<file path="src/rtl/vertex_shader.sv">
// Fetches the three vertex records of a face from vertex SRAM, applies the fixed-point
// viewport transform and holds the screen-space face with data_ready until consumed.
module vertex_shader #(
    parameter int                 SRAM_LAT = 2,
    parameter logic signed [15:0] SCALE_X  = 16'sd256,
    parameter logic signed [15:0] SCALE_Y  = 16'sd256,
    parameter int                 FRAC     = 8,
    parameter logic signed [12:0] X_OFF    = 13'sd320,
    parameter logic signed [12:0] Y_OFF    = 13'sd240,
    parameter logic [20:0]        DEPTH_B  = 21'd32768
) (
    input  logic        clk,
    input  logic        srst_n,
    input  logic        vert_valid,
    input  logic [19:0] vert_index,
    output logic        sram_rd_en,
    output logic [19:0] sram_addr,
    input  logic [71:0] sram_rdata,
    input  logic        consume,
    output logic        data_ready,
    output logic [11:0] v1_x,
    output logic [11:0] v1_y,
    output logic [20:0] v1_depth,
    output logic [23:0] v1_color,
    output logic [11:0] v2_x,
    output logic [11:0] v2_y,
    output logic [20:0] v2_depth,
    output logic [23:0] v2_color,
    output logic [11:0] v3_x,
    output logic [11:0] v3_y,
    output logic [20:0] v3_depth,
    output logic [23:0] v3_color,
    output logic        protocol_err,
    output logic [1:0]  dbg_state
);
    // vert_valid/consume are single-cycle strobes with no backpressure: an index offered while
    // the block is busy is dropped and flagged; the SRAM side answers exactly SRAM_LAT cycles late.
    typedef enum logic [1:0] {S_COLLECT = 2'd0, S_FETCH = 2'd1, S_DRAIN = 2'd2, S_DONE = 2'd3} state_t;

    state_t      state, state_nx;
    logic [1:0]  idx_cnt, fcnt, rd_tag;
    logic [19:0] slot [3];
    logic [SRAM_LAT-1:0] pv;
    logic [1:0]  pt [SRAM_LAT];
    logic [11:0] vx [3];
    logic [11:0] vy [3];
    logic [20:0] vd [3];
    logic [23:0] vc [3];

    logic        accept, drop, issue, last_wr, res_valid;
    logic [1:0]  accept_slot, issue_tag, res_tag;
    logic [11:0] tx, ty;
    logic [20:0] tdepth;

    function automatic logic [11:0] clamp12(input logic signed [32:0] v);
        if (v < 33'sd0)         return 12'd0;
        else if (v > 33'sd4095) return 12'hfff;
        else                    return v[11:0];
    endfunction

    function automatic logic [20:0] clamp21(input logic signed [22:0] v);
        if (v < 23'sd0)            return 21'd0;
        else if (v > 23'sd2097151) return 21'h1fffff;
        else                       return v[20:0];
    endfunction

    assign res_valid = pv[SRAM_LAT-1];
    assign res_tag   = pt[SRAM_LAT-1];
    assign dbg_state = state;

    always_ff @(posedge clk) begin
        if (!srst_n) state <= S_COLLECT;
        else         state <= state_nx;
    end

    always_comb begin
        state_nx = state;
        case (state)
            S_COLLECT: if (vert_valid && idx_cnt == 2'd2) state_nx = S_FETCH;
            S_FETCH:   if (fcnt == 2'd2) state_nx = S_DRAIN;
            S_DRAIN:   if (last_wr) state_nx = S_DONE;
            S_DONE:    if (consume) state_nx = S_COLLECT;
            default:   state_nx = S_COLLECT;
        endcase
    end

    // The first read is issued on the same edge that accepts the third index, so the three
    // strobes appear on the three cycles right after it.
    always_comb begin
        accept      = vert_valid && (state == S_COLLECT || (state == S_DONE && consume));
        accept_slot = (state == S_DONE) ? 2'd0 : idx_cnt;
        drop        = vert_valid && !accept;
        issue       = (state == S_COLLECT && vert_valid && idx_cnt == 2'd2) || state == S_FETCH;
        issue_tag   = (state == S_COLLECT) ? 2'd0 : fcnt;
        last_wr     = res_valid && res_tag == 2'd2 && state == S_DRAIN;
    end

    always_comb begin
        logic signed [15:0] rx, ry, rz;
        logic signed [31:0] prod_x, prod_y, px, py;
        logic signed [22:0] dz;
        rx     = sram_rdata[71:56];
        ry     = sram_rdata[55:40];
        rz     = sram_rdata[39:24];
        prod_x = 32'(rx) * 32'(SCALE_X);
        prod_y = 32'(ry) * 32'(SCALE_Y);
        px     = prod_x >>> FRAC;
        py     = prod_y >>> FRAC;
        tx     = clamp12(33'(px) + 33'(X_OFF));
        ty     = clamp12(33'(Y_OFF) - 33'(py));
        dz     = 23'(rz) + $signed({2'b00, DEPTH_B});
        tdepth = clamp21(dz);
    end

    always_ff @(posedge clk) begin
        if (!srst_n) begin
            idx_cnt      <= 2'd0;
            fcnt         <= 2'd0;
            sram_rd_en   <= 1'b0;
            sram_addr    <= 20'd0;
            rd_tag       <= 2'd0;
            pv           <= '0;
            data_ready   <= 1'b0;
            protocol_err <= 1'b0;
            for (int i = 0; i < SRAM_LAT; i++) pt[i] <= 2'd0;
            for (int i = 0; i < 3; i++) begin
                slot[i] <= 20'd0;
                vx[i]   <= 12'd0;
                vy[i]   <= 12'd0;
                vd[i]   <= 21'd0;
                vc[i]   <= 24'd0;
            end
        end else begin
            if (accept) slot[accept_slot] <= vert_index;
            if (state == S_COLLECT && vert_valid)
                idx_cnt <= (idx_cnt == 2'd2) ? 2'd0 : idx_cnt + 2'd1;
            else if (state == S_DONE && consume)
                idx_cnt <= vert_valid ? 2'd1 : 2'd0;

            sram_rd_en <= issue;
            rd_tag     <= issue_tag;
            if (issue) begin
                sram_addr <= slot[issue_tag];
                fcnt      <= (issue_tag == 2'd2) ? 2'd0 : issue_tag + 2'd1;
            end

            pv[0] <= sram_rd_en;
            pt[0] <= rd_tag;
            for (int i = 1; i < SRAM_LAT; i++) begin
                pv[i] <= pv[i-1];
                pt[i] <= pt[i-1];
            end

            if (res_valid) begin
                vx[res_tag] <= tx;
                vy[res_tag] <= ty;
                vd[res_tag] <= tdepth;
                vc[res_tag] <= sram_rdata[23:0];
            end

            if (last_wr)                       data_ready <= 1'b1;
            else if (state == S_DONE && consume) data_ready <= 1'b0;
            if (drop) protocol_err <= 1'b1;
        end
    end

    assign v1_x = vx[0];  assign v1_y = vy[0];  assign v1_depth = vd[0];  assign v1_color = vc[0];
    assign v2_x = vx[1];  assign v2_y = vy[1];  assign v2_depth = vd[1];  assign v2_color = vc[1];
    assign v3_x = vx[2];  assign v3_y = vy[2];  assign v3_depth = vd[2];  assign v3_color = vc[2];
endmodule

</file>
<file path="config.mk">
export PLATFORM = ihp-sg13g2
export DESIGN_NAME = vertex_shader
export DESIGN_NICKNAME = d
export VERILOG_FILES = /design/src/rtl/vertex_shader.sv
export SDC_FILE = /design/constraint.sdc
export NUM_CORES = 1
export LEC_CHECK = 0
export BUFFER_PORTS_ARGS = -buffer_cell sg13g2_buf_2
export CAP_MARGIN = 0
export CORE_UTILIZATION = 35
export DETAILED_ROUTE_END_ITERATION = 8
export PLACE_DENSITY = 0.61
export RECOVER_POWER = 25
export SKIP_LAST_GASP = 1
export SYNTH_ARGS = -nofsm -noshare
export SYNTH_HDL_FRONTEND = slang
export SYNTH_SLANG_ARGS = --single-unit
</file>
<file path="constraint.sdc">
create_clock -name clk -period 1.7 [get_ports clk]
set_input_delay 0.34 -clock clk [delete_from_list [all_inputs] [get_ports clk]]
set_output_delay 0.34 -clock clk [all_outputs]
set_load 0.02 [all_outputs]
</file>
==> results.md, run 1 <==
- Hold Crit Endpoint: vd[1][15]$_SDFFCE_PN0P_
- Post-synthesis sequential area ratio: 59.7%
- CP arrival: between 1.5 and 2 ns
- Leading area contributor after synthesis: dfrbpq_1
- Max-fanout violation count: 0
- Fmax: 693 MHz
- # hold bufs at CTS: 0
- GR Util Metal2: 20.5%
- Clock Sinks: 309
- Cts bufs inserted: 48
- Initial Util: 35.7%
- Max-Cap Viols: 0
- Vias in the first global route: roughly 12000
- Cells after Synth: 1476
- Worst path required time: 1.90 ns
- Crit Path Class: reg -> reg
- Leak: 2540 nW
- CP Max Fanout: 8
- YS warnings: 1
- Relative max-transition margin: 86.2%
- Max-slew violations: 0
- RSZ-0062 raised after global routing: false
- Core Box Area: 71100 sq um
- Post-DP HPWL: between 40 and 50 mm
- Commonest non-fill, non-tap cells in the layout: dfrbpq_1 (309), tiehi (309), o21ai_1 (284)
- Via/cell ratio: about 5.4
- CP Launch Type: register
- Skew final: 0.00522 ns
- Synth Register Bits: 309
- CTS tree: done
- First-pass GRT wire length: 88.9 mm
- Clk root buf: buf_8
- GRT overflow: 0
- IO Pins: between 300 and 400
- Top cells by area, synth: dfrbpq_1 (60%), o21ai_1 (10%), nand2_1 (6.6%)
- Die area: 92500 sq um
- Reg-to-Reg Start: dbg_state[1]$_SDFFE_PN0P_
- Initial drt markers: 525
- Synth Cell Area: 25400 sq um
- H-tree depth: 3
- Hold Crit Depth: 2
- Post-CTS Repair Setup Buffers: 0
- Maximum clock path buffer count: 3
- Metal4 GRT Util: 0.275%
- Tap cells: 0
- Outcome: completed
- Die height: about 300 microns
- Endpoints failing setup: 0
- Drt pass-1 iters: 4
- Routability cong.: ~0.55
- Total power: 16.7 mW
- Metal3 Use GR: 13.0%
- Critical Path Sink Type: register
- Wire length per cell: 27.1 microns
- Initial antenna violation count: 0
- Ys flop type: dfrbpq_1
- # rows: 70
- CTS resizes: 0
- Largest net degree at the start of global routing: 9
- Crit Reg-Reg Endpoint: slot[3][1]$_DFFE_PP_
- R2R setup slack: ~0.26 ns
- Nets: 2295
- Worst Hold Class: in -> reg
- Synth unique cells: 36
- Syn_area_per_cell: 17.2 sq um
- Layer with the highest usage: Metal2
- Die W: 304 microns
- GRT Overall Usage: 8.25%
- Fin util: 46.0%
- Worst-margin pin slew: 0.346 ns
- Synth-to-Final Area Change: 29.0%
- Vias: 11800
- DRC violations left: 0
- R2r worst-path depth: 6
- Total Routed Length: roughly 60 mm
- Finished layout cell area: 32700 sq um
- Fin. Hold Viols: 0
- Minimum clock period: 1.44 ns
- Crit share post-route: 84.9%
- Ant diodes: 0
- Port Buffers: 312
- Placed cell area: 30900 sq um
- CTS clock-pin slew for the worst setup and hold paths: 0.03 ns
- Worst vdd ir: 12.8 mV
- Power per Cell Area: between 500 and 600 nW/um^2
- Final TNS setup: 0 ns
- Min-delay src: sram_rdata[39]
- Yosys top cell area share: 59.7%
- Fraction of layout cells with a size suffix above 1: 12.4%
- Post-DRT Antenna Nets: 0
- Clock latency on the worst-skew pair: ~0.32 ns
[logic make-up after synthesis]
group | share of synthesized area [%]
simple gates | 18.7
compound gates | 14.1
flops | 59.7
buf+inv | 5.19
mux | 1.72
xor+xnor | 0.515
other cells | 0.0572
[sequential cells by signal, indices dropped and copies added (netlist names)]
name / cells
vy: 36
fcnt: 2
data_ready: 1
pv: 2
dbg_state: 2
protocol_err: 1
vx: 36
pt: 4
vc: 72
rd_tag: 2
slot: 80
idx_cnt: 2
vd: 48
sram_addr: 20
sram_rd_en: 1
[cells in the mapped netlist, types with 2 or more instances]
cell,n
or4_1,2
nor4_1,3
a21oi_1,62
nand2_1,229
and4_1,3
nand2b_1,47
nor2_1,56
xor2_1,2
dfrbpq_1,309
buf_4,4
or2_1,21
and2_1,43
a221oi_1,20
mux2_1,22
nand4_1,8
inv_1,50
nor2b_1,22
xnor2_1,7
nor3_2,3
nor3_1,7
o21ai_1,284
and3_1,2
buf_2,10
buf_1,120
a22oi_1,2
nand3_1,120
a21o_1,9
[through the flow]
step           hold WS (ns)  std cells  setup WS [ns]
2_1_floorplan         0.249       1798          0.329
3_3_place_gp          0.252       2149          0.161
3_5_place_dp          0.252       2149          0.122
4_1_cts               0.163       2199          0.224
5_1_grt               0.155       2199         0.0845
6_report              0.191       2199          0.257
[layer usage]
layer	wire, microns	vias up
Metal5	0	-
Metal4	1010	0
Metal3	25900	137
Metal2	32800	5290
Metal1	-	6339
[final cells by class]
class / instances / area (sq um)
fill: 4332 / 38400
sequential: 309 / 15100
multi-input combinational: 980 / 8900
timing repair buffer: 486 / 4000
tie: 324 / 2350
clock buffer: 50 / 2050
inverter: 50 / 272
[worst max-delay path by stage]
stage | start | to | slack (ns) | cells after the start
after floorplan | sram_rdata[40] | vy[2][0]$_SDFFCE_PN0P_ | 0.33 | 8
after global placement | srst_n | vc[1][0]$_SDFFCE_PN0P_ | 0.16 | 7
after detailed placement | srst_n | vc[1][0]$_SDFFCE_PN0P_ | 0.12 | 7
after CTS | dbg_state[1]$_SDFFE_PN0P_ | slot[3][1]$_DFFE_PP_ | 0.22 | 6
after global routing | dbg_state[1]$_SDFFE_PN0P_ | slot[2][5]$_SDFFCE_PN0P_ | 0.08 | 7
final | dbg_state[1]$_SDFFE_PN0P_ | slot[3][1]$_DFFE_PP_ | 0.26 | 6
[critical path: stages (launching register included)]
cell and delay, ns:
dfrbpq_1 0.25, nor2_2 0.22, nand2b_1 0.17, nor3_1 0.12, buf_4 0.14, buf_1 0.21, mux2_1 0.21
[power by group]
group	internal [mW]	switching, mW
clock	3.84	2.12
combinational	0.231	0.432
sequential	10.0	0.0438
Power figures use the tool's default switching activity.
==> run 2: changes to the inputs <==
==> constraint.sdc (replaced) <==
create_clock -name clk -period 1.47 [get_ports clk]
set_input_delay 0.294 -clock clk [delete_from_list [all_inputs] [get_ports clk]]
set_output_delay 0.294 -clock clk [all_outputs]
set_load 0.02 [all_outputs]
==> results.md, run 2 (synthesized netlist as in run 1, its figures left out) <==
- Fmax: 769 MHz (+11%)
- Max-Cap Viols: 0 (unchanged)
- GRT Overall Usage: 8.45% (+0.20 points)
- Fillcell total: 4312 (-0.46%)
- Die height: 304 microns (unchanged)
- Core Box Area: 71100 sq um (unchanged)
- Worst vdd ir: 12.2 mV (-4.4%)
- Vias: 12100 (+2.7%)
- Worst Hold Class: in -> reg
- Minimum clock period: 1.30 ns (-0.142 ns)
- Top reg by flops: slot
- Total Routed Length: 60.9 mm (+2.0%)
- Leak: 2530 nW (-0.58%)
- IO Pins: 328 (unchanged)
- Ant diodes: 0 (unchanged)
- Placed Cells: 2179 (+1.4%)
- Initial drt markers: 487 (-7.2%)
- CP Max Fanout: 8 (unchanged)
- Crit Path Class: reg -> reg
- Cts bufs inserted: 48 (unchanged)
- Die area: 92500 sq um (unchanged)
- Routability cong.: 0.557 (+0.56%)
- Fin. Hold Viols: 0 (unchanged)
- CP arrival: 1.49 ns (-0.15 ns)
- Fin cells: 2229 (+1.4%)
- Vias in the first global route: 12400 (+1.7%)
- Nets: 2325 (+1.3%)
- Post-DP HPWL: 49.6 mm (+1.4%)
- # rows: 70 (unchanged)
- Outcome: completed
- Relative max-transition margin: 88.1% (+1.9 points)
- GRT overflow: 0 (unchanged)
- First-pass GRT wire length: 91.2 mm (+2.6%)
- Power per Cell Area: 584 nW/um^2 (+15%)
- Die W: 304 microns (unchanged)
- DRC violations left: 0 (unchanged)
- Worst-margin pin slew: 0.298 ns (-0.0484 ns)
- FF/Latch Area: 15100 sq um (unchanged)
- # hold bufs at CTS: 0 (unchanged)
- Commonest non-fill, non-tap cells in the layout: dfrbpq_1 (309), tiehi (309), buf_1 (288)
- Area of the multi-input gates: 8900 sq um (about the same)
- RSZ-0062 raised after global routing: false
- Skew final: 0.00706 ns (+0.00183 ns)
- Endpoints failing setup: 0 (unchanged)
- Max-slew violations: 0 (unchanged)
- Via/cell ratio: 5.42 (+1.3%)
- Port Buffers: 312 (unchanged)
- Crit share post-route: 88.5% (+3.6 points)
- Clock latency on the worst-skew pair: 0.32 ns (about the same)
- Clk root buf: buf_8
- CP Launch Type: register
- Maximum clock path buffer count: 3 (unchanged)
- Max-fanout violation count: 0 (unchanged)
- Tap cells: 0 (unchanged)
- Placed cell area: 31200 sq um (+1.0%)
- Critical Path Sink Type: register
- Finished layout cell area: 33000 sq um (+0.92%)
- Drt pass-1 iters: 4 (unchanged)
- CTS tree: done
- Total power: 19.3 mW (+16%)
- Initial antenna violation count: 0 (unchanged)
- Initial Util: 35.7% (unchanged)
- Largest net degree at the start of global routing: 9 (unchanged)
- Wire length per cell: 27.3 microns (+0.62%)
- Worst path required time: 1.66 ns (-0.24 ns)
- H-tree depth: 3 (unchanged)
- CTS clock-pin slew for the worst setup and hold paths: 0.03 ns (about the same)
- Synth-to-Final Area Change: 30.1%
- Max reg flops: 80 (unchanged)
- Largest regs: slot x80, vc x72, vd x48
- Clock Sinks: 309 (unchanged)
- Fraction of layout cells with a size suffix above 1: 12.8% (+0.37 points)
- Final TNS setup: 0 ns (unchanged)
- Post-DRT Antenna Nets: 0 (unchanged)
-- run 2: changes by cell type in the layout (fill, tap and decap cells not counted), sizes merged --
cell / delta
buf: +30
-- run 2: power by group --
group	internal (mW)	total, mW	switching, mW
clock	4.44	6.89	2.45
sequential	11.6	11.6	0.0540
combinational	0.276	0.781	0.505
total	16.3	19.3	3.00
-- run 2: repair_timing --
item | CTS | global route
gates resized for setup | 0 | 1
endpoints found under the setup margin | 0 | 3
setup buffers | 0 | 0
-- run 2: final cells by class --
class	count	area share (%)
Inverter	50	0.824
Multi-Input combinational cell	980	27.0
Tie cell	324	7.12
Timing Repair Buffer	516	13.0
Clock buffer	50	6.21
Sequential cell	309	45.9
-- run 2: metal layers --
layer	vias to the layer above	track usage [%]	wire length (microns)
Metal5	-	0	0
Metal4	0	0.0735	1210
Metal3	204	13.3	26200
Metal2	5470	21.2	33500
Metal1	6409	-	-
-- run 2: metrics by stage --
| stage | utilization [%] | hold WS [ns] | setup WS, ns |
|---|---|---|---|
| 2_1_floorplan | - | 0.249 | 0.145 |
| 3_3_place_gp | 43.9 | 0.251 | 0.0552 |
| 3_5_place_dp | 43.9 | 0.251 | 0.0231 |
| 4_1_cts | 46.7 | 0.112 | 0.105 |
| 5_1_grt | 46.4 | 0.107 | 0.0256 |
| 6_report | 46.4 | 0.161 | 0.169 |
-- run 2: final timing paths --
| path | cells past startpoint | endpoint | slack (ns) | start |
|---|---|---|---|---|
| worst max-delay path | 8 | slot[2][15]$_SDFFCE_PN0P_ | 0.17 | dbg_state[0]$_SDFFE_PN0P_ |
| worst min-delay path | 3 | vc[2][18]$_SDFFCE_PN0P_ | 0.16 | sram_rdata[18] |
| worst max register to register | 8 | slot[2][15]$_SDFFCE_PN0P_ | 0.17 | dbg_state[0]$_SDFFE_PN0P_ |
| worst min register to register | 1 | pt[0][3]$_SDFF_PN0_ | 0.25 | pt[0][1]$_SDFF_PN0_ |
-- run 2: worst max-delay path, stage by stage (launching register included) --
cell      delay, ns
dfrbpq_1       0.22
nor2_2         0.20
nand2b_1       0.11
buf_1          0.11
nor3_2         0.10
buf_8          0.12
buf_1          0.16
nand2_1        0.10
o21ai_1        0.05
==> run 3: changes to the inputs <==
--- a/config.mk
+++ b/config.mk
@@ -9,7 +9,7 @@
 export CAP_MARGIN = 0
 export CORE_UTILIZATION = 35
 export DETAILED_ROUTE_END_ITERATION = 8
-export PLACE_DENSITY = 0.61
+export MAX_ROUTING_LAYER = Metal4
 export RECOVER_POWER = 25
 export SKIP_LAST_GASP = 1
 export SYNTH_ARGS = -nofsm -noshare
==> results.md, run 3 (synthesized netlist as in run 1, its figures left out) <==
- Skew final: 0.00733 ns (+0.000275 ns)
- Vias in the first global route: 12300 (-0.45%)
- Minimum clock period: 1.35 ns (+0.0484 ns)
- CP Launch Type: register
- Worst vdd ir: 18.4 mV (+50%)
- Die area: 92500 sq um (unchanged)
- GRT Overall Usage: 11.5% (+3.1 points)
- Total Routed Length: 60.7 mm (-0.36%)
- Vias: 12100 (-0.083%)
- Post-CTS Repair Setup Buffers: 0 (unchanged)
- H-tree depth: 3 (unchanged)
- Clock Sinks: 309 (unchanged)
- Crit Path Class: reg -> reg
- Port Buffers: 312 (unchanged)
- Core Box Area: 71100 sq um (unchanged)
- IO Pins: 328 (unchanged)
- Endpoints failing setup: 0 (unchanged)
- Critical Path Sink Type: register
- Ant diodes: 0 (unchanged)
- Initial Util: 35.7% (unchanged)
- Crit path launch: dbg_state[1]$_SDFFE_PN0P_
- Routability cong.: 0.705 (+27%)
- Power per Cell Area: 583 nW/um^2 (-0.27%)
- Top reg by flops: slot
- Initial antenna violation count: 0 (unchanged)
- Finished layout cell area: 33100 sq um (+0.21%)
- Cts bufs inserted: 48 (unchanged)
- Tap cells: 0 (unchanged)
- Drt pass-1 iters: 5 (+1)
- Commonest non-fill, non-tap cells in the layout: dfrbpq_1 (309), tiehi (309), o21ai_1 (284)
- Max-fanout violation count: 0 (unchanged)
- RSZ-0062 raised after global routing: false
- Largest net degree at the start of global routing: 9 (unchanged)
- Crit share post-route: 91.8% (+3.3 points)
- Metal2 Wirelength: 33.4 mm (-0.32%)
- Wire length per cell: 27.2 microns (-0.32%)
- Nets: 2324 (-0.043%)
- Die height: 304 microns (unchanged)
- CTS tree: done
- Largest regs: slot x80, vc x72, vd x48
- Synth-to-Final Area Change: 30.4%
- Clock latency on the worst-skew pair: 0.32 ns (about the same)
- CP arrival: 1.53 ns (+0.04 ns)
- First-pass GRT wire length: 90.6 mm (-0.71%)
- CTS resizes: 0 (unchanged)
- Outcome: completed
- Metal3 WL: 25.7 mm (-1.7%)
- Placed cell area: 31300 sq um (+0.21%)
- Maximum clock path buffer count: 3 (unchanged)
- Fraction of layout cells with a size suffix above 1: 13.6% (+0.81 points)
- Worst Hold Class: in -> reg
- Die W: 304 microns (unchanged)
- GRT overflow: 0 (unchanged)
- Fmax: 741 MHz (-3.6%)
- Worst path required time: 1.65 ns (about the same)
- Post-DRT Antenna Nets: 0 (unchanged)
- Max reg flops: 80 (unchanged)
- Fin. Hold Viols: 0 (unchanged)
- Min-delay src: sram_rdata[39]
- Max-Cap Viols: 0 (unchanged)
- Routed wl Metal4: 1.54 mm (+27%)
- Initial drt markers: 577 (+18%)
- Leak: 2540 nW (+0.27%)
- CTS clock-pin slew for the worst setup and hold paths: 0.03 ns (about the same)
- DRC violations left: 0 (unchanged)
- Via/cell ratio: 5.42 (about the same)
- Reg-to-Reg Start: dbg_state[1]$_SDFFE_PN0P_
- CP Max Fanout: 8 (unchanged)
- Final setup margin: 0.121 ns (-0.0484 ns)
- Relative max-transition margin: 89.5% (+1.4 points)
- Post-Place Worst Slack: 0.0426 ns (+0.0195 ns)
- # hold bufs at CTS: 0 (unchanged)
- Post-DP HPWL: 49.6 mm (about the same)
- Fillcell total: 4291 (-0.49%)
- # rows: 70 (unchanged)
- Clk root buf: buf_8
- Final TNS setup: 0 ns (unchanged)
- Min Hold Slack: 0.153 ns (-0.00770 ns)
- Worst-margin pin slew: 0.264 ns (-0.0343 ns)
- Max-slew violations: 0 (unchanged)
==> run 3: cell count changes in the layout (fill, tap and decap cells not counted) <==
cell,delta
nor2_1,+1
buf_8,+1
buf_4,+6
buf_2,+12
buf_1,-20
nor2_2,-1
==> run 3: metrics by stage <==
| stage | power (mW) | std cells | utilization (%) |
|---|---|---|---|
| 3_3_place_gp | 12.5 | 2178 | 43.9 |
| 4_1_cts | 19.4 | 2228 | 46.8 |
| 3_5_place_dp | 12.5 | 2178 | 43.9 |
| 2_1_floorplan | 12.2 | 1798 | - |
| 6_report | 19.3 | 2228 | 46.5 |
| 5_1_grt | 19.8 | 2228 | 46.5 |
==> run 3: final timing paths <==
check	to	slack (ns)	cells after the start
min	vd[0][15]$_SDFFCE_PN0P_	0.15	2
max reg2reg	slot[2][11]$_SDFFCE_PN0P_	0.12	8
min reg2reg	pv[1]$_SDFF_PN0_	0.26	1
max	slot[2][11]$_SDFFCE_PN0P_	0.12	8
==> run 3: worst max-delay path, cell delays in order, from the launching register on <==
cell and delay (ns):
dfrbpq_1 0.24, nor2_2 0.19, nand2b_1 0.10, buf_1 0.10
nor3_2 0.13, buf_1 0.17, buf_2 0.16, nand2_1 0.07
o21ai_1 0.05
==> run 3: where the power goes <==
part / internal [mW] / switching (mW)
Clock: 4.44 / 2.43
Sequential: 11.6 / 0.0515
Combinational: 0.284 / 0.508
Total: 16.3 / 2.99
==> run 3: cell type report <==
type / count / area, sq um / share of cell area (%)
clock buffers: 50 / 2050 / 6.20
multi-input cells: 980 / 8900 / 26.9
inverters: 50 / 272 / 0.823
flip-flops and latches: 309 / 15100 / 45.8
repair buffers: 515 / 4370 / 13.2
tie cells: 324 / 2350 / 7.11
==> run 3: routing by layer <==
layer,up-vias,share of wire [%],global-route usage [%]
Metal1,6397,-,-
Metal2,5443,55,21.3
Metal3,233,42,12.9
Metal4,0,2.5,0.0918
Metal5,-,0,-
